--- config.mk ---
export PLATFORM = asap7
export DESIGN_NAME = junction_sequencer
export DESIGN_NICKNAME = d
export VERILOG_FILES = /design/src/rtl/junction_sequencer.sv
export SDC_FILE = /design/constraint.sdc
export NUM_CORES = 1
export LEC_CHECK = 0
export ABC_AREA = 1
export BUFFER_PORTS_ARGS = -buffer_cell BUFx2_ASAP7_75t_R
export CELL_PAD_IN_SITES_DETAIL_PLACEMENT = 0
export CELL_PAD_IN_SITES_GLOBAL_PLACEMENT = 2
export CORE_MARGIN = 1
export CORE_UTILIZATION = 40
export CORNER = WC
export DETAILED_ROUTE_END_ITERATION = 10
export PLACE_DENSITY = 0.79
export RECOVER_POWER = 50
export SYNTH_ARGS = -nofsm -noshare
export SYNTH_HDL_FRONTEND = slang
export SYNTH_SLANG_ARGS = --single-unit
export TNS_END_PERCENT = 10
--- constraint.sdc ---
# times in ps, capacitances in fF
create_clock -name clk -period 1600 [get_ports clk]
set_input_delay 80 -clock clk [delete_from_list [all_inputs] [get_ports clk]]
set_output_delay 80 -clock clk [all_outputs]
set_load 1 [all_outputs]
--- src/rtl/junction_sequencer.sv ---
`timescale 1ns/1ps
// Junction sequencer: debounces wheel encoders and sequences cross/turn/stop
// manoeuvres at a junction from tone-detect commands.
module junction_sequencer #(
  parameter int unsigned DEBOUNCE_CYCLES = 500,
  parameter int unsigned STRAIGHT_PULSES = 10,
  parameter int unsigned TURN_PULSES     = 20,
  parameter int unsigned BACK_PULSES     = 40,
  parameter int unsigned TIMEOUT_CYCLES  = 100_000_000
) (
  input  logic       clk,
  input  logic       rst_n,
  input  logic       td_en,
  input  logic [2:0] td_dir,
  input  logic       shaft_pulse_l,
  input  logic       shaft_pulse_r,
  output logic [3:0] cmd,
  output logic       busy,
  output logic       done,
  output logic       fault,
  output logic [7:0] cnt_l,
  output logic [7:0] cnt_r
);

  localparam int unsigned DB_W  = $clog2(DEBOUNCE_CYCLES + 1);
  localparam int unsigned TMO_W = $clog2(TIMEOUT_CYCLES + 1);

  localparam logic [2:0] DIR_STRAIGHT = 3'b000;
  localparam logic [2:0] DIR_LEFT     = 3'b001;
  localparam logic [2:0] DIR_BACK     = 3'b011;
  localparam logic [2:0] DIR_STOP     = 3'b100;

  localparam logic [3:0] CMD_NONE  = 4'b0000;
  localparam logic [3:0] CMD_LEFT  = 4'b0111;
  localparam logic [3:0] CMD_RIGHT = 4'b1011;
  localparam logic [3:0] CMD_STOP  = 4'b1100;

  typedef enum logic [2:0] {
    S_IDLE    = 3'd0,
    S_CROSS   = 3'd1,
    S_TURN    = 3'd2,
    S_STOPPED = 3'd3,
    S_FAULT   = 3'd4
  } state_e;

  state_e            state_q, state_d;
  logic [2:0]        dir_q, dir_d;
  logic [1:0]        sync1_q, sync1_d, sync2_q, sync2_d;
  logic [1:0]        filt_q, filt_d, rise_c;
  logic [DB_W-1:0]   db_cnt_q [2];
  logic [DB_W-1:0]   db_cnt_d [2];
  logic [TMO_W-1:0]  tmo_q, tmo_d;
  logic [7:0]        cnt_l_q, cnt_l_d, cnt_r_q, cnt_r_d;
  logic [3:0]        cmd_q, cmd_d;
  logic              busy_q, busy_d, done_q, done_d, fault_q, fault_d;
  logic [7:0]        outer_c, target_c;

  // Two-stage synchroniser and per-wheel debounce; rise_c flags a filtered 0->1.
  always_comb begin
    sync1_d = {shaft_pulse_r, shaft_pulse_l};
    sync2_d = sync1_q;
    filt_d  = filt_q;
    rise_c  = 2'b00;
    for (int i = 0; i < 2; i++) begin
      db_cnt_d[i] = '0;
      if (sync2_q[i] != filt_q[i]) begin
        if (db_cnt_q[i] == DB_W'(DEBOUNCE_CYCLES - 1)) begin
          filt_d[i] = sync2_q[i];
          rise_c[i] = sync2_q[i];
        end else begin
          db_cnt_d[i] = db_cnt_q[i] + DB_W'(1);
        end
      end
    end
  end

  // Outer wheel and pulse target for the pivot selected by the latched direction.
  always_comb begin
    outer_c  = (dir_q == DIR_LEFT) ? cnt_r_q : cnt_l_q;
    target_c = (dir_q == DIR_BACK) ? 8'(BACK_PULSES) : 8'(TURN_PULSES);
  end

  // Next state, saturating pulse counters, timeout and registered output values.
  always_comb begin
    state_d = state_q;
    dir_d   = dir_q;
    done_d  = 1'b0;
    cnt_l_d = (rise_c[0] && cnt_l_q != 8'hFF) ? cnt_l_q + 8'd1 : cnt_l_q;
    cnt_r_d = (rise_c[1] && cnt_r_q != 8'hFF) ? cnt_r_q + 8'd1 : cnt_r_q;
    tmo_d   = (state_q == S_CROSS || state_q == S_TURN) ? tmo_q + TMO_W'(1) : '0;

    case (state_q)
      S_IDLE: begin
        if (td_en) begin
          if (td_dir <= DIR_BACK) begin
            dir_d   = td_dir;
            state_d = S_CROSS;
          end else if (td_dir == DIR_STOP) begin
            state_d = S_STOPPED;
          end
        end
      end
      S_CROSS: begin
        if (cnt_l_q >= 8'(STRAIGHT_PULSES) && cnt_r_q >= 8'(STRAIGHT_PULSES)) begin
          if (dir_q == DIR_STRAIGHT) begin
            state_d = S_IDLE;
            done_d  = 1'b1;
          end else begin
            state_d = S_TURN;
          end
        end else if (tmo_q == TMO_W'(TIMEOUT_CYCLES - 1)) begin
          state_d = S_FAULT;
        end
      end
      S_TURN: begin
        if (outer_c >= target_c) begin
          state_d = S_IDLE;
          done_d  = 1'b1;
        end else if (tmo_q == TMO_W'(TIMEOUT_CYCLES - 1)) begin
          state_d = S_FAULT;
        end
      end
      S_STOPPED: begin
        if (td_en && td_dir <= DIR_BACK) begin
          dir_d   = td_dir;
          state_d = S_CROSS;
        end
      end
      S_FAULT: ;
      default: state_d = S_IDLE;
    endcase

    // Every state entry restarts pulse and timeout counting; an edge in that cycle is lost.
    if (state_d != state_q) begin
      cnt_l_d = '0;
      cnt_r_d = '0;
      tmo_d   = '0;
      if (state_d == S_STOPPED) done_d = 1'b1;
    end

    case (state_d)
      S_TURN:             cmd_d = (dir_d == DIR_LEFT) ? CMD_LEFT : CMD_RIGHT;
      S_STOPPED, S_FAULT: cmd_d = CMD_STOP;
      default:            cmd_d = CMD_NONE;
    endcase
    busy_d  = (state_d == S_CROSS) || (state_d == S_TURN) || (state_d == S_STOPPED);
    fault_d = (state_d == S_FAULT);
  end

  // State, datapath and output registers with synchronous active-low reset.
  always_ff @(posedge clk) begin
    if (!rst_n) begin
      state_q     <= S_IDLE;
      dir_q       <= '0;
      sync1_q     <= '0;
      sync2_q     <= '0;
      filt_q      <= '0;
      db_cnt_q[0] <= '0;
      db_cnt_q[1] <= '0;
      tmo_q       <= '0;
      cnt_l_q     <= '0;
      cnt_r_q     <= '0;
      cmd_q       <= CMD_NONE;
      busy_q      <= 1'b0;
      done_q      <= 1'b0;
      fault_q     <= 1'b0;
    end else begin
      state_q     <= state_d;
      dir_q       <= dir_d;
      sync1_q     <= sync1_d;
      sync2_q     <= sync2_d;
      filt_q      <= filt_d;
      db_cnt_q[0] <= db_cnt_d[0];
      db_cnt_q[1] <= db_cnt_d[1];
      tmo_q       <= tmo_d;
      cnt_l_q     <= cnt_l_d;
      cnt_r_q     <= cnt_r_d;
      cmd_q       <= cmd_d;
      busy_q      <= busy_d;
      done_q      <= done_d;
      fault_q     <= fault_d;
    end
  end

  assign cmd   = cmd_q;
  assign busy  = busy_q;
  assign done  = done_q;
  assign fault = fault_q;
  assign cnt_l = cnt_l_q;
  assign cnt_r = cnt_r_q;

endmodule

## Yosys cells after proc, flatten, opt, wreduce, memory -nomap -nowiden

Memory sizes are Yosys's and may differ from the RTL's.
Cells that the tools add are included.

- Magnitude comparators: 4
- Bitwise gates (word level): 4
- Multiplexer cells: 35
- $add $sub $neg: 5
- Reduce and logical (&&, ||, !) cells: 14
- Equality and inequality tests: 20

Operators with widths:

| cell | count |
|---|---|
| $mux 9 | 6 |
| $mux 3 | 10 |
| $add 27x1->27 const B | 1 |
| $eq 27x27->1 const B | 1 |
| $add 9x1->9 const B | 2 |
| $eq 9x9->1 const B | 2 |
| $add 8x1->8 const B | 2 |
| $ge 8x4->1 const B | 2 |
| $ne 8x8->1 const B | 2 |
| $eq 3x2->1 const B | 5 |
| $pmux 3 s5 | 1 |
| $eq 3x1->1 const B | 4 |
| $mux 1 | 11 |
| $eq 3x3->1 const B | 3 |
| $ge 8x6->1 | 1 |
| $mux 8 | 1 |
| $pmux 4 s2 | 1 |
| $logic_not 3->1 | 2 |
| $mux 6 | 1 |
| $pmux 3 s2 | 1 |
| $logic_and 1x1->1 | 4 |
| $mux 4 | 1 |
| $reduce_and 2->1 | 2 |
| $reduce_or 2->1 | 2 |
| 9 further kinds | 14 |

- RAM bits: 18
- Memories: 1
- Logic and storage cells: 96
- Bits in registers: 62
- Output and inout bits: 23
- Bits of input ports: 8

Memories:

| name | words | width | rd ports | clocked after memory_dff | wr ports | line | text |
|---|---|---|---|---|---|---|---|
| db_cnt_q | 2 | 9 | 2 | 0 | 2 | 50 | `logic [DB_W-1:0] db_cnt_q [2];` |

## Depth between registers and ports, before layout

Gate-level depths: netlist of the first run.

- Depth after elaboration: 8
- Depth in mapped cells: 13

## Worst setup path after synthesis of the first run

OpenSTA, ideal clock, no wires.

- Kind: reg-to-reg
- Start point: register tmo_q[0]
- End point: register tmo_q[1]
- Clock period less this slack: 531.0 ps
- Cell stages (with the launch flop): 12
- Library setup time: 29.8 ps
- Setup slack: 1,069.0 ps
- Arrival: 501.2 ps
- Path through: DFFHQNx1 > NOR2x2 > NAND3x2 > NOR2x2 > NAND2x2 > OAI21x1 > NOR2x1 > NOR3x1 > AOI21x1 > NAND3x2 > BUFx6f > NOR2x1

- Longest elaborated chain between the ends: 6
- Elaborated cells on any way between the ends: 8
- Classes of those cells: add/sub: 1; eq/ne: 2; mux: 4; reduce/logical: 1

RTL lines:

| element | line | text |
|---|---|---|
| from (decl) | 52 | `logic [TMO_W-1:0] tmo_q, tmo_d;` |
| from (signal assigned) | 175 | `tmo_q <= tmo_d;` |
| $eq 27x27->1 | 111, 119 |  |
| $mux 3 | 111, 119 |  |
| $mux 3, on equally long branches | 116, 104 |  |
| $pmux 3 s5 | 92 | `case (state_q)` |
| $ne 3x3->1 | 134 | `if (state_d != state_q) begin` |
| $reduce_or 3->1 (no line) | - |  |

Several ways; a longest one is shown, not always the timed one.
A chain may end at the register's enable or synchronous reset.

## Worst setup path in the final report of the first run

- Start point: register tmo_q[0]
- End point: register cnt_l_q[3], in the netlist cnt_l[3]

- Longest elaborated chain between the ends: 6
- Elaborated cells on any way between the ends: 7
- Classes of those cells: eq/ne: 2; mux: 4; reduce/logical: 1

RTL lines:

| element | line | text |
|---|---|---|
| $eq 27x27->1 (*) | 111, 119 |  |
| $mux 3 (*) | 111, 119 |  |
| $mux 3, on equally long branches | 116, 104 |  |
| $pmux 3 s5 (*) | 92 |  |
| $ne 3x3->1 (*) | 134 |  |
| $reduce_or 2->1 (no line) (*) | - |  |
| to (signal assigned) | 176 | `cnt_l_q <= cnt_l_d;` |
| to (decl) | 53 | `logic [7:0] cnt_l_q, cnt_l_d, cnt_r_q, cnt_r_d;` |

Every way passes the cells marked *; elsewhere a longest branch is shown, timed or not.

==> load_flow_metrics.sql, run 1 <==
INSERT INTO impl_metrics (metric_group, metric, value, unit) VALUES
('clocking', 'clock-root-buffer', 'BUFx4', ''),
('grt', 'grt_first_pass_wirelength', '1589', 'um'),
('yosys', 'ys_seq_elements', '78', ''),
('drt', 'route.m3.wl', '428', 'um'),
('drt', 'first_iter_violations', '73', ''),
('grt', 'groute.usage.overall', '5.982', '%'),
('layout', 'area_growth_syn_to_layout', '9.497', '%'),
('outcome', 'status', 'finished clean', ''),
('drt', 'detail_route.wirelength.m2', '445', 'um'),
('drt', 'avg_vias_per_cell', '5.942', ''),
('die', 'die_area', '204.4', 'sq um'),
('layout', 'finish.instance_area', '66.24', 'sq um'),
('yosys', 'synth_seq_area_share', '37.60', '%'),
('sta', 'worst_clk_skew', '6.180', 'ps'),
('clocking', 'cts_hold_repair_buffers', '0', ''),
('layout', 'finalNetCount', '521', ''),
('clocking', 'tritoncts.num_buffers', '9', ''),
('grt', 'grt_start_max_net_pins', '27', ''),
('layout', 'insertedDiodeCount', '0', ''),
('yosys', 'synth.cell_area', '60.49', 'sq um'),
('critical_path', 'required', '1674', 'ps'),
('sta', 'finalWorstSetupSlack', '978.2', 'ps'),
('die', 'io_pins', '31', ''),
('pwr', 'power.density', '1326', 'nW/um^2'),
('run', 'drv_cap', '0', ''),
('sta', 'fmaxAchievable', '1.608', 'GHz'),
('sta', 'rsz0062_at_grt', 'false', ''),
('place', 'post_dp_cell_area', '64.17', 'sq um'),
('clocking', 'number_of_buffers_added_for_setup_after_cts', '0', ''),
('drt', 'drc_errors', '0', ''),
('critical_path', 'crit_arrival', '696', 'ps'),
('yosys', 'synthCells', '482', ''),
('pwr', 'ir_worst_vdd', '461.5', 'uV'),
('layout', 'fillerInstances', '800', ''),
('drt', 'dr_total_vias', '3613', ''),
('drt', 'm4RoutedLength', '46', 'um'),
('die', 'die-height', '14.30', 'um'),
('place', 'place.detailed.hpwl', '717.7', 'um'),
('sta', 'worstMarginPinSlew', '260.4', 'ps'),
('yosys', 'synth_cell_type_count', '33', ''),
('drt', 'detail_route.wirelength', '952', 'um'),
('hold_path', 'min_path_type', 'input port to flip-flop', ''),
('sta', 'drv_slew', '0', ''),
('die', 'die_extent_in_x', '14.30', 'um'),
('clocking', 'cts_repair_resize_count', '0', ''),
('die', 'core.rowCount', '45', ''),
('clocking', 'clk_pin_slew', '35', 'ps'),
('sta', 'timing_hold_violations_final', '0', ''),
('critical_path', 'critPathLaunchType', 'flip-flop', ''),
('drt', 'drt.antenna.violating_nets', '0', ''),
('sta', 'final_period_utilization', '38.86', '%'),
('sta', 'finalSetupViolations', '0', ''),
('place', 'final_weighted_congestion_in_routability_driven_placement', '0.5524', ''),
('sta', 'setup_tns', '0', 'ps'),
('place', 'pre_cts_ws', '983.3', 'ps'),
('grt', 'first_global_vias', '3504', ''),
('grt', 'grt.overflow.total', '0', ''),
('sta', 'final.min_clock_period', '621.8', 'ps'),
('sta', 'maxSlewHeadroom', '18.64', '%'),
('yosys', 'syn-num-nets', '490', ''),
('clocking', 'cts_tree', 'done', ''),
('die', 'start_util', '40.62', '%'),
('clocking', 'max-clock-path-buffers', '2', ''),
('clocking', 'worstSkewPairLatency', '93', 'ps'),
('critical_path', 'critPathCaptureType', 'flip-flop', ''),
('critical_path', 'path_max_fanout', '13', ''),
('drt', 'first_pass_iters', '5', ''),
('yosys', 'synthesis.area_per_instance', '0.1255', 'sq um'),
('die', 'core', '148.9', 'sq um'),
('pwr', 'finalPower', '0.00008785', 'W'),
('clocking', 'cts_num_sinks', '78', ''),
('pwr', 'cellLeakagePower', '822.4', 'nW'),
('yosys', 'ys.warnings.count', '1', ''),
('layout', 'drive_above_1_share', '26.06', '%'),
('clocking', 'cts_max_level', '3', ''),
('drt', 'avgRoutedWirePerCell', '1.566', 'um'),
('critical_path', 'critical_path_class', 'flip-flop to flip-flop', ''),
('place', 'io_buffer_count', '30', '');
==> power breakdown <==
group          internal, W  switching (W)
clock            0.0000200      0.0000154
sequential       0.0000458    0.000000390
combinational   0.00000194     0.00000353
total            0.0000678      0.0000193
==> cell usage after synthesis <==
master     n  area (sq um)
AND2x2    18         1.575
AND3x1    32         2.799
AND4x1     4        0.4082
AND4x2     4        0.4666
AND5x1     3        0.3499
AO21x1    13         1.137
AOI211x1   2        0.3499
AOI21x1    9         1.050
AOI22x1    1        0.1458
BUFx12f    1        0.2624
BUFx2      6        0.4374
BUFx6f     3        0.4374
DFFHQNx1  78         22.74
INVx1     72         3.149
INVx2      6        0.3499
INVx4      1       0.08748
NAND2x1   45         3.937
NAND2x2    2        0.2916
NAND3x1    5        0.8019
NAND3x2    2        0.5832
NOR2x1    71         6.211
NOR2x2     3        0.4374
NOR3x1     7         1.123
OA211x2    3        0.3499
OA21x2    16         1.633
OA22x2     3        0.4374
OAI21x1   10         1.166
OR2x2      5        0.4374
OR3x1     21         1.837
OR4x1      4        0.4082
OR5x1      1        0.1166
XNOR2x2    7         1.123
XOR2x2    24         3.849
==> final cells by class <==
cell class / count / area (sq um) / share of cell area (%)
timing repair buffer: 30 / 2.187 / 3.302
multi-input combinational: 315 / 32.97 / 49.77
tap: 90 / 2.624 / 3.962
sequential: 78 / 22.74 / 34.34
clock buffer: 16 / 2.187 / 3.302
inverter: 79 / 3.528 / 5.327
==> worst max-delay path, cell delays in order (launching register included) <==
cell and delay, ps:
DFFHQNx1 97, NOR2x1 49, NAND3x2 37, NOR2x2 29
NAND2x2 35, OAI21x1 27, NOR2x1 41, NOR3x1 43
AOI21x1 66, NAND2x1 105, NOR2x1 29, AND2x2 36
==> final timing paths <==
check | from | to | slack [ps] | depth (start not counted)
min reg2reg | sync1_q[1]$_SDFF_PN0_ | sync2_q[1]$_SDFF_PN0_ | 72 | 1
max reg2reg | tmo_q[0]$_SDFF_PP0_ | cnt_l[3]$_SDFFE_PP0P_ | 978 | 11
min | shaft_pulse_l | sync1_q[0]$_SDFF_PN0_ | 13 | 2
max | tmo_q[0]$_SDFF_PP0_ | cnt_l[3]$_SDFFE_PP0P_ | 978 | 11
==> metrics by stage <==
stage,hold slack [ps],cells,utilization [%]
CTS,8.272,608,44.55
global route,3.627,608,44.47
floorplan,71.70,482,-
detailed placement,73.68,592,43.08
finish,13.34,608,44.47
global placement,72.84,592,43.08
==> kinds of logic after synthesis <==
| group | synth area share (%) |
|---|---|
| compound gates | 10.36 |
| xor+xnor | 8.219 |
| simple gates | 36.01 |
| flops | 37.60 |
| buf+inv | 7.809 |
==> cell usage in the layout, fill, tap and decap left out, types with 2 or more instances in the layout <==
cell,synthesis,layout
AND5x1,3,3
XOR2x2,24,24
INVx1,72,76
OR4x1,4,4
OR2x2,5,5
BUFx10,0,2
NOR3x1,7,7
NOR2x2,3,2
AOI211x1,2,2
OAI21x1,10,10
AND3x1,32,32
AND4x2,4,4
NOR2x1,71,72
XNOR2x2,7,7
BUFx2,6,31
AND2x2,18,18
NAND2x1,45,45
OR3x1,21,21
NAND3x1,5,5
AOI21x1,9,9
AND4x1,4,4
AO21x1,13,13
INVx2,6,2
DFFHQNx1,78,78
NAND2x2,2,2
OA211x2,3,3
OA21x2,16,16
BUFx4f,0,3
NAND3x2,2,2
BUFx4,0,9
OA22x2,3,3
==> flip-flops by register name, summed over array words and instances (netlist names) <==
name,count
tmo_q,27
db_cnt_q,18
cnt_l,8
cnt_r,8
cmd,3
dir_q,3
state_q,3
filt_q,2
sync1_q,2
sync2_q,2
busy,1
done,1
==> metal layers <==
metal | global-route usage (%) | share of wire (%) | vias up
M7 | 0 | 0 | -
M6 | 0 | 0 | 0
M5 | 2.730 | 3.3 | 0
M4 | 1.759 | 4.8 | 31
M3 | 10.78 | 45 | 91
M2 | 14.08 | 47 | 1902
M1 | - | - | 1589
No activity file was read; power rests on OpenSTA's default activity.
==> run 2: changes to the inputs <==
--- a/config.mk
+++ b/config.mk
@@ -10,10 +10,10 @@
 export CELL_PAD_IN_SITES_DETAIL_PLACEMENT = 0
 export CELL_PAD_IN_SITES_GLOBAL_PLACEMENT = 2
 export CORE_MARGIN = 1
-export CORE_UTILIZATION = 40
+export CORE_UTILIZATION = 36
 export CORNER = WC
 export DETAILED_ROUTE_END_ITERATION = 10
-export PLACE_DENSITY = 0.79
+export PLACE_DENSITY = 0.75
 export RECOVER_POWER = 50
 export SYNTH_ARGS = -nofsm -noshare
 export SYNTH_HDL_FRONTEND = slang
==> constraint.sdc (replaced) <==
# times in ps, capacitances in fF
create_clock -name clk -period 540 [get_ports clk]
set_input_delay 27 -clock clk [delete_from_list [all_inputs] [get_ports clk]]
set_output_delay 27 -clock clk [all_outputs]
set_load 1 [all_outputs]
==> run 2 against run 1 <==
- sequential share of layout area decreased by 2.6 points
- clock power increased to 3.5 times the previous value
- count of clock-buffer cells in the layout is 3 lower
- combinational power rose to 3.7 times the previous value
- hold slack lost 5.3 ps
- maximum frequency grew 20%
- via count up 9.1%
- global-route usage fell by 0.32 points
- clock skew rose by 0.81 ps
- critical path type unchanged
- highest routed layer unchanged
==> load_flow_metrics.sql, run 2 (synthesized netlist as in run 1, its figures left out) <==
INSERT INTO impl_metrics (metric_group, metric, value, unit) VALUES
('layout', 'layout_commonest_cell', 'BUFx2', ''),
('drt', 'drt.antenna.violating_nets', '0', ''),
('layout', 'register_with_the_most_flip_flops', 'tmo_q', ''),
('hold_path', 'hold-path-cell-count', '4', ''),
('grt', 'first_global_vias', '3850', ''),
('grt', 'grt_first_pass_wirelength', '1678', 'um'),
('place', 'final_weighted_congestion_in_routability_driven_placement', '0.5460', ''),
('critical_path', 'regToRegSetupSlack', '22', 'ps'),
('critical_path', 'timing.rr.start', 'tmo_q[1]$_SDFF_PP0_', ''),
('pwr', 'finalPower', '0.0002827', 'W'),
('pwr', 'ir_worst_vdd', '1218', 'uV'),
('drt', 'first_pass_iters', '4', ''),
('sta', 'fmaxAchievable', '1.930', 'GHz'),
('drt', 'detail_route.wirelength', '1007', 'um'),
('pwr', 'power.density', '3941', 'nW/um^2'),
('clocking', 'cts_tree', 'done', ''),
('critical_path', 'cp-startpoint', 'tmo_q[1]$_SDFF_PP0_', ''),
('die', 'die-height', '14.96', 'um'),
('sta', 'worstMarginPinSlew', '132.7', 'ps'),
('layout', 'max_ffs_per_register', '27', ''),
('layout', 'layout_top_registers', 'tmo_q (27), db_cnt_q (18)', ''),
('clocking', 'cts_num_sinks', '78', ''),
('die', 'die_area', '223.9', 'sq um'),
('layout', 'finalNetCount', '582', ''),
('hold_path', 'min_path_type', 'input port to flip-flop', ''),
('place', 'place.detailed.hpwl', '770.8', 'um'),
('critical_path', 'r2r.worst_path.cells', '12', ''),
('clocking', 'clk_pin_slew', '41', 'ps'),
('critical_path', 'critPathLaunchType', 'flip-flop', ''),
('drt', 'avgRoutedWirePerCell', '1.496', 'um'),
('outcome', 'status', 'finished clean', ''),
('run', 'drv_cap', '0', ''),
('layout', 'layout.cells.most_common_list', 'BUFx2 (85), DFFHQNx1 (78), INVx1 (72)', ''),
('critical_path', 'required', '612', 'ps'),
('critical_path', 'critical_path_class', 'flip-flop to flip-flop', ''),
('grt', 'grt.overflow.total', '0', ''),
('layout', 'insertedDiodeCount', '0', ''),
('grt', 'groute.usage.overall', '5.665', '%'),
('die', 'core.rowCount', '47', ''),
('drt', 'dr_total_vias', '3943', ''),
('critical_path', 'critPathCaptureType', 'flip-flop', ''),
('sta', 'finalSetupViolations', '0', ''),
('layout', 'area_growth_syn_to_layout', '18.56', '%'),
('drt', 'avg_vias_per_cell', '5.859', ''),
('layout', 'drive_above_1_share', '34.89', '%'),
('clocking', 'worstSkewPairLatency', '95', 'ps'),
('die', 'start_util', '36.94', '%'),
('clocking', 'clock-root-buffer', 'BUFx4', ''),
('die', 'die_extent_in_x', '14.96', 'um'),
('clocking', 'max-clock-path-buffers', '2', ''),
('critical_path', 'endpoint_of_the_worst_register_to_register_path', 'tmo_q[18]$_SDFF_PP0_', ''),
('clocking', 'tritoncts.num_buffers', '9', ''),
('hold_path', 'hold_start', 'shaft_pulse_r', ''),
('die', 'io_pins', '31', ''),
('sta', 'final_period_utilization', '95.95', '%'),
('grt', 'grt_start_max_net_pins', '19', ''),
('hold_path', 'min_to', 'sync1_q[1]$_SDFF_PN0_', ''),
('sta', 'setup_tns', '0', 'ps'),
('sta', 'maxSlewHeadroom', '58.54', '%'),
('critical_path', 'path_max_fanout', '9', ''),
('clocking', 'cts_max_level', '3', ''),
('sta', 'timing_hold_violations_final', '0', ''),
('critical_path', 'crit_arrival', '590', 'ps'),
('place', 'io_buffer_count', '30', ''),
('sta', 'worst_clk_skew', '6.988', 'ps'),
('pwr', 'cellLeakagePower', '940.0', 'nW'),
('sta', 'drv_slew', '0', ''),
('drt', 'first_iter_violations', '44', ''),
('sta', 'final.min_clock_period', '518.1', 'ps'),
('die', 'core', '163.8', 'sq um'),
('drt', 'drc_errors', '0', '');
[run 2: changes by cell type in the layout (fill, tap and decap cells not counted), sizes merged]
cell and delta:
BUF +58, INV +3
[run 2: critical path, stage by stage (launching register included)]
cell,delay (ps)
DFFHQNx1,97
NOR2x2,32
NAND3x2,29
NOR2x2,27
NAND2x2,36
OAI21x1,27
NOR2x1,30
NOR3x1,35
AOI21x1,38
BUFx3,42
NAND3x2,32
BUFx6f,47
AOI21x1,19
[run 2: through the flow]
step | setup slack, ps | instances | cell area (sq um) | hold slack [ps] | util [%]
detailed placement | 2.478 | 632 | 67.08 | 62.67 | 40.96
finish | 21.88 | 673 | 71.72 | 8.079 | 43.79
global route | -0.6187 | 673 | 71.72 | 1.410 | 43.79
global placement | 8.476 | 632 | 67.08 | 62.44 | 40.96
CTS | -4.359 | 655 | 70.23 | 4.199 | 42.88
floorplan | 8.978 | 482 | 60.49 | 36.63 | -
[run 2: what timing repair did]
action / 4_1_cts / 5_1_grt
cloned: 0 / 2
hold buffers: 7 / 0
pin swaps: 1 / 6
gates resized for setup: 0 / 8
setup buffers: 0 / 16
hold endpoints to repair: 5 / 0
endpoints found under the setup margin: 12 / 27
[run 2: worst max-delay path by stage]
stage	cells after the start	slack, ps	endpoint
after floorplan	11	9	tmo_q[1]$_SDFF_PP0_
after global placement	12	8	tmo_q[16]$_SDFF_PP0_
after detailed placement	11	2	tmo_q[18]$_SDFF_PP0_
after CTS	12	-4	tmo_q[18]$_SDFF_PP0_
after global routing	11	-0.6	tmo_q[18]$_SDFF_PP0_
final	12	22	tmo_q[18]$_SDFF_PP0_
[run 2: cell type report]
class,count,area (sq um)
clock buffer,13,2.347
fill,854,92.06
inverter,79,3.587
clock inverter,3,0.2916
timing repair buffer,91,6.926
multi-input combinational,315,33.08
tap,94,2.741
sequential,78,22.74
[run 2: power breakdown]
part	internal, W	leakage, nW	switching [W]
sequential	0.000135	198	0.000000881
combinational	0.00000960	691	0.0000120
clock	0.0000723	51.4	0.0000514
total	0.000217	940	0.0000644
[run 2: metal layers]
metal | GRT usage (%) | routed length, um | vias to the layer above
M7 | 0 | 0 | -
M6 | 0 | 0 | 0
M5 | 2.436 | 34 | 0
M4 | 1.276 | 41 | 30
M3 | 11.06 | 479 | 90
M2 | 12.85 | 452 | 2112
M1 | - | - | 1711
==> run 3: changes to the inputs <==
--- a/config.mk
+++ b/config.mk
@@ -10,10 +10,11 @@
 export CELL_PAD_IN_SITES_DETAIL_PLACEMENT = 0
 export CELL_PAD_IN_SITES_GLOBAL_PLACEMENT = 2
 export CORE_MARGIN = 1
-export CORE_UTILIZATION = 36
+export CORE_UTILIZATION = 37
 export CORNER = WC
+export CTS_BUF_LIST = BUFx8_ASAP7_75t_R
 export DETAILED_ROUTE_END_ITERATION = 10
-export PLACE_DENSITY = 0.75
+export PLACE_DENSITY = 0.77
 export RECOVER_POWER = 50
 export SYNTH_ARGS = -nofsm -noshare
 export SYNTH_HDL_FRONTEND = slang
==> run 3 against run 2 <==
- clock power is 21% lower
- critical path depth is the same
- sequential share of layout area rose by 1.2 points
- maximum frequency rose by 0.62%
- clock skew decreased by 2.6 ps
- hold slack got worse by 2.8 ps
- utilization fell by 1.1 points
==> load_flow_metrics.sql, run 3 (synthesized netlist as in run 1, its figures left out) <==
INSERT INTO impl_metrics (metric_group, metric, value, unit) VALUES
('outcome', 'status', 'finished clean', ''),
('drt', 'avg_vias_per_cell', '5.834', ''),
('sta', 'drv_slew', '0', ''),
('place', 'post_dp_cell_area', '65.89', 'sq um'),
('critical_path', 'path_cells', 'NOR2x2 -> NAND3x2 -> NOR2x2 -> NAND2x2 -> OAI21x1 -> NOR2x1 -> NOR3x1 -> AOI21x1 -> BUFx6f -> NAND3x2 -> BUFx10 -> AOI21x1', ''),
('clocking', 'cts_tree', 'done', ''),
('place', 'final_weighted_congestion_in_routability_driven_placement', '0.5456', ''),
('die', 'core', '161.7', 'sq um'),
('grt', 'grt_first_pass_wirelength', '1614', 'um'),
('critical_path', 'crit_arrival', '570', 'ps'),
('sta', 'finalSetupViolations', '0', ''),
('layout', 'finish.instance_area', '69.02', 'sq um'),
('sta', 'final.min_clock_period', '514.9', 'ps'),
('pwr', 'sw_ratio', '24.33', '%'),
('layout', 'max_ffs_per_register', '27', ''),
('sta', 'timing_hold_violations_final', '0', ''),
('pwr', 'share_seq_of_total_power', '54.1', '%'),
('layout', 'layout_top_registers', 'tmo_q (27), db_cnt_q (18)', ''),
('grt', 'groute.layer.m4.usage', '1.993', '%'),
('critical_path', 'worst_path_dominant_cell_family', 'simple AND/OR/NAND/NOR gates', ''),
('clocking', 'max-clock-path-buffers', '2', ''),
('layout', 'layout.cells.most_common_list', 'DFFHQNx1 (78), INVx1 (73), NOR2x1 (70)', ''),
('place', 'place.detailed.hpwl', '727.1', 'um'),
('sta', 'hold-worst-slack', '5.289', 'ps'),
('grt', 'groute.usage.overall', '5.822', '%'),
('grt', 'grt_start_max_net_pins', '27', ''),
('critical_path', 'required', '595', 'ps'),
('grt', 'use_m2', '13.16', '%'),
('layout', 'finalNetCount', '554', ''),
('grt', 'grt.overflow.total', '0', ''),
('die', 'io_pins', '31', ''),
('pwr', 'cellLeakagePower', '881.8', 'nW'),
('drt', 'avgRoutedWirePerCell', '1.482', 'um'),
('layout', 'layout_commonest_cell', 'DFFHQNx1', ''),
('clocking', 'cts_max_level', '3', ''),
('drt', 'dr_total_vias', '3763', ''),
('critical_path', 'critical_path_buf_inv_count', '2', ''),
('pwr', 'power.internal', '0.0001920', 'W'),
('critical_path', 'critical_path_class', 'flip-flop to flip-flop', ''),
('pwr', 'comb_power_share', '7.5', '%'),
('grt', 'grt.busiest_layer', 'M2', ''),
('sta', 'maxSlewHeadroom', '61.66', '%'),
('drt', 'route.m3.wl', '449', 'um'),
('sta', 'worst_clk_skew', '4.341', 'ps'),
('hold_path', 'min_path_type', 'input port to flip-flop', ''),
('grt', 'grtUsagem3', '11.09', '%'),
('die', 'die_area', '218.6', 'sq um'),
('layout', 'area_growth_syn_to_layout', '14.10', '%'),
('drt', 'detail_route.wirelength.m2', '429', 'um'),
('critical_path', 'critPathCaptureType', 'flip-flop', ''),
('die', 'die_extent_in_x', '14.79', 'um'),
('layout', 'sequential_cell_area', '22.74', 'sq um'),
('layout', 'insertedDiodeCount', '0', ''),
('die', 'core.rowCount', '47', ''),
('grt', 'first_global_vias', '3625', ''),
('clocking', 'cts_num_sinks', '78', ''),
('drt', 'first_iter_violations', '51', ''),
('layout', 'register_with_the_most_flip_flops', 'tmo_q', ''),
('sta', 'worstMarginPinSlew', '122.7', 'ps'),
('pwr', 'clock_power_share', '38.4', '%'),
('drt', 'detail_route.wirelength', '956', 'um'),
('layout', 'drive_above_1_share', '31.40', '%'),
('die', 'start_util', '37.41', '%'),
('clocking', 'clk_pin_slew', '24', 'ps'),
('run', 'drv_cap', '0', ''),
('drt', 'drc_errors', '0', ''),
('layout', 'fillerInstances', '850', ''),
('clocking', 'tritoncts.num_buffers', '9', ''),
('sta', 'fmaxAchievable', '1.942', 'GHz'),
('pwr', 'ir_worst_vdd', '1324', 'uV'),
('critical_path', 'critPathLaunchType', 'flip-flop', ''),
('drt', 'm4RoutedLength', '47', 'um'),
('layout', 'multiInputGateArea', '33.08', 'sq um'),
('critical_path', 'critPathMaxStageDelay', '93', 'ps'),
('pwr', 'switching_power', '0.00006201', 'W'),
('pwr', 'power.density', '3693', 'nW/um^2'),
('sta', 'final_period_utilization', '95.35', '%'),
('drt', 'first_pass_iters', '2', ''),
('drt', 'drt.antenna.violating_nets', '0', ''),
('critical_path', 'slowest_stage', 'DFFHQNx1', ''),
('place', 'io_buffer_count', '30', ''),
('clocking', 'worstSkewPairLatency', '77', 'ps'),
('critical_path', 'path_max_fanout', '26', ''),
('die', 'die-height', '14.79', 'um'),
('clocking', 'clock-root-buffer', 'BUFx8', '');
==> run 3: stage by stage <==
step	util (%)	setup TNS [ps]	cells	power, W	worst slack (ps)
floorplan	-	0	482	0.0001584	8.978
global route	42.68	-0.1086	645	0.0002624	-0.1086
CTS	42.19	0	636	0.0002570	0.4364
finish	42.68	0	645	0.0002549	25.09
detailed placement	40.74	-32.56	617	0.0001609	-16.74
global placement	40.74	-10.57	617	0.0001609	-6.144
==> run 3: worst paths after layout <==
kind | from | cells past startpoint | end | slack (ps)
setup reg to reg | tmo_q[1]$_SDFF_PP0_ | 12 | tmo_q[18]$_SDFF_PP0_ | 25
setup / recovery | tmo_q[1]$_SDFF_PP0_ | 12 | tmo_q[18]$_SDFF_PP0_ | 25
hold / removal | shaft_pulse_l | 3 | sync1_q[0]$_SDFF_PN0_ | 5
hold reg to reg | sync1_q[0]$_SDFF_PN0_ | 1 | sync2_q[0]$_SDFF_PN0_ | 73
==> run 3: area by class of cell <==
cell class                 instances  share of cell area [%]
multi-input combinational        315                   47.93
sequential                        78                   32.95
timing repair buffer              63                   6.950
inverter                          79                   5.196
tap                               94                   3.971
clock buffer                       9                   2.281
clock inverter                     7                  0.7182
==> run 3: worst reg2reg max path: cells and delay by family, from the launching register on <==
family	cells	stage delay (ps)
AO/OA/AOI/OAI	3	95
flip-flops	1	93
AND/OR/NAND/NOR	7	215
buffers and inverters	2	91
==> run 3: layer usage <==
metal	share of wire [%]	vias to the layer above
M2	45	2001
M4	4.9	24
M6	0	0
M1	-	1655
M5	3.0	0
M3	47	83
M7	0	-
==> run 3: power groups by stage <==
stage	registers (W)	logic, W	clock network [W]
2_1_floorplan	0.000142	0.0000159	0
3_3_place_gp	0.000143	0.0000184	0
3_5_place_dp	0.000143	0.0000184	0
4_1_cts	0.000138	0.0000187	0.000101
5_1_grt	0.000138	0.0000203	0.000104
6_report	0.000138	0.0000191	0.0000980
==> run 3: repair_timing <==
| action | 4_1_cts | 5_1_grt |
|---|---|---|
| hold endpoints to repair | 2 | 0 |
| setup buffers | 1 | 9 |
| gates resized for setup | 1 | 5 |
| endpoints found under the setup margin | 2 | 26 |
| hold buffers | 2 | 0 |
| pin swaps | 1 | 1 |
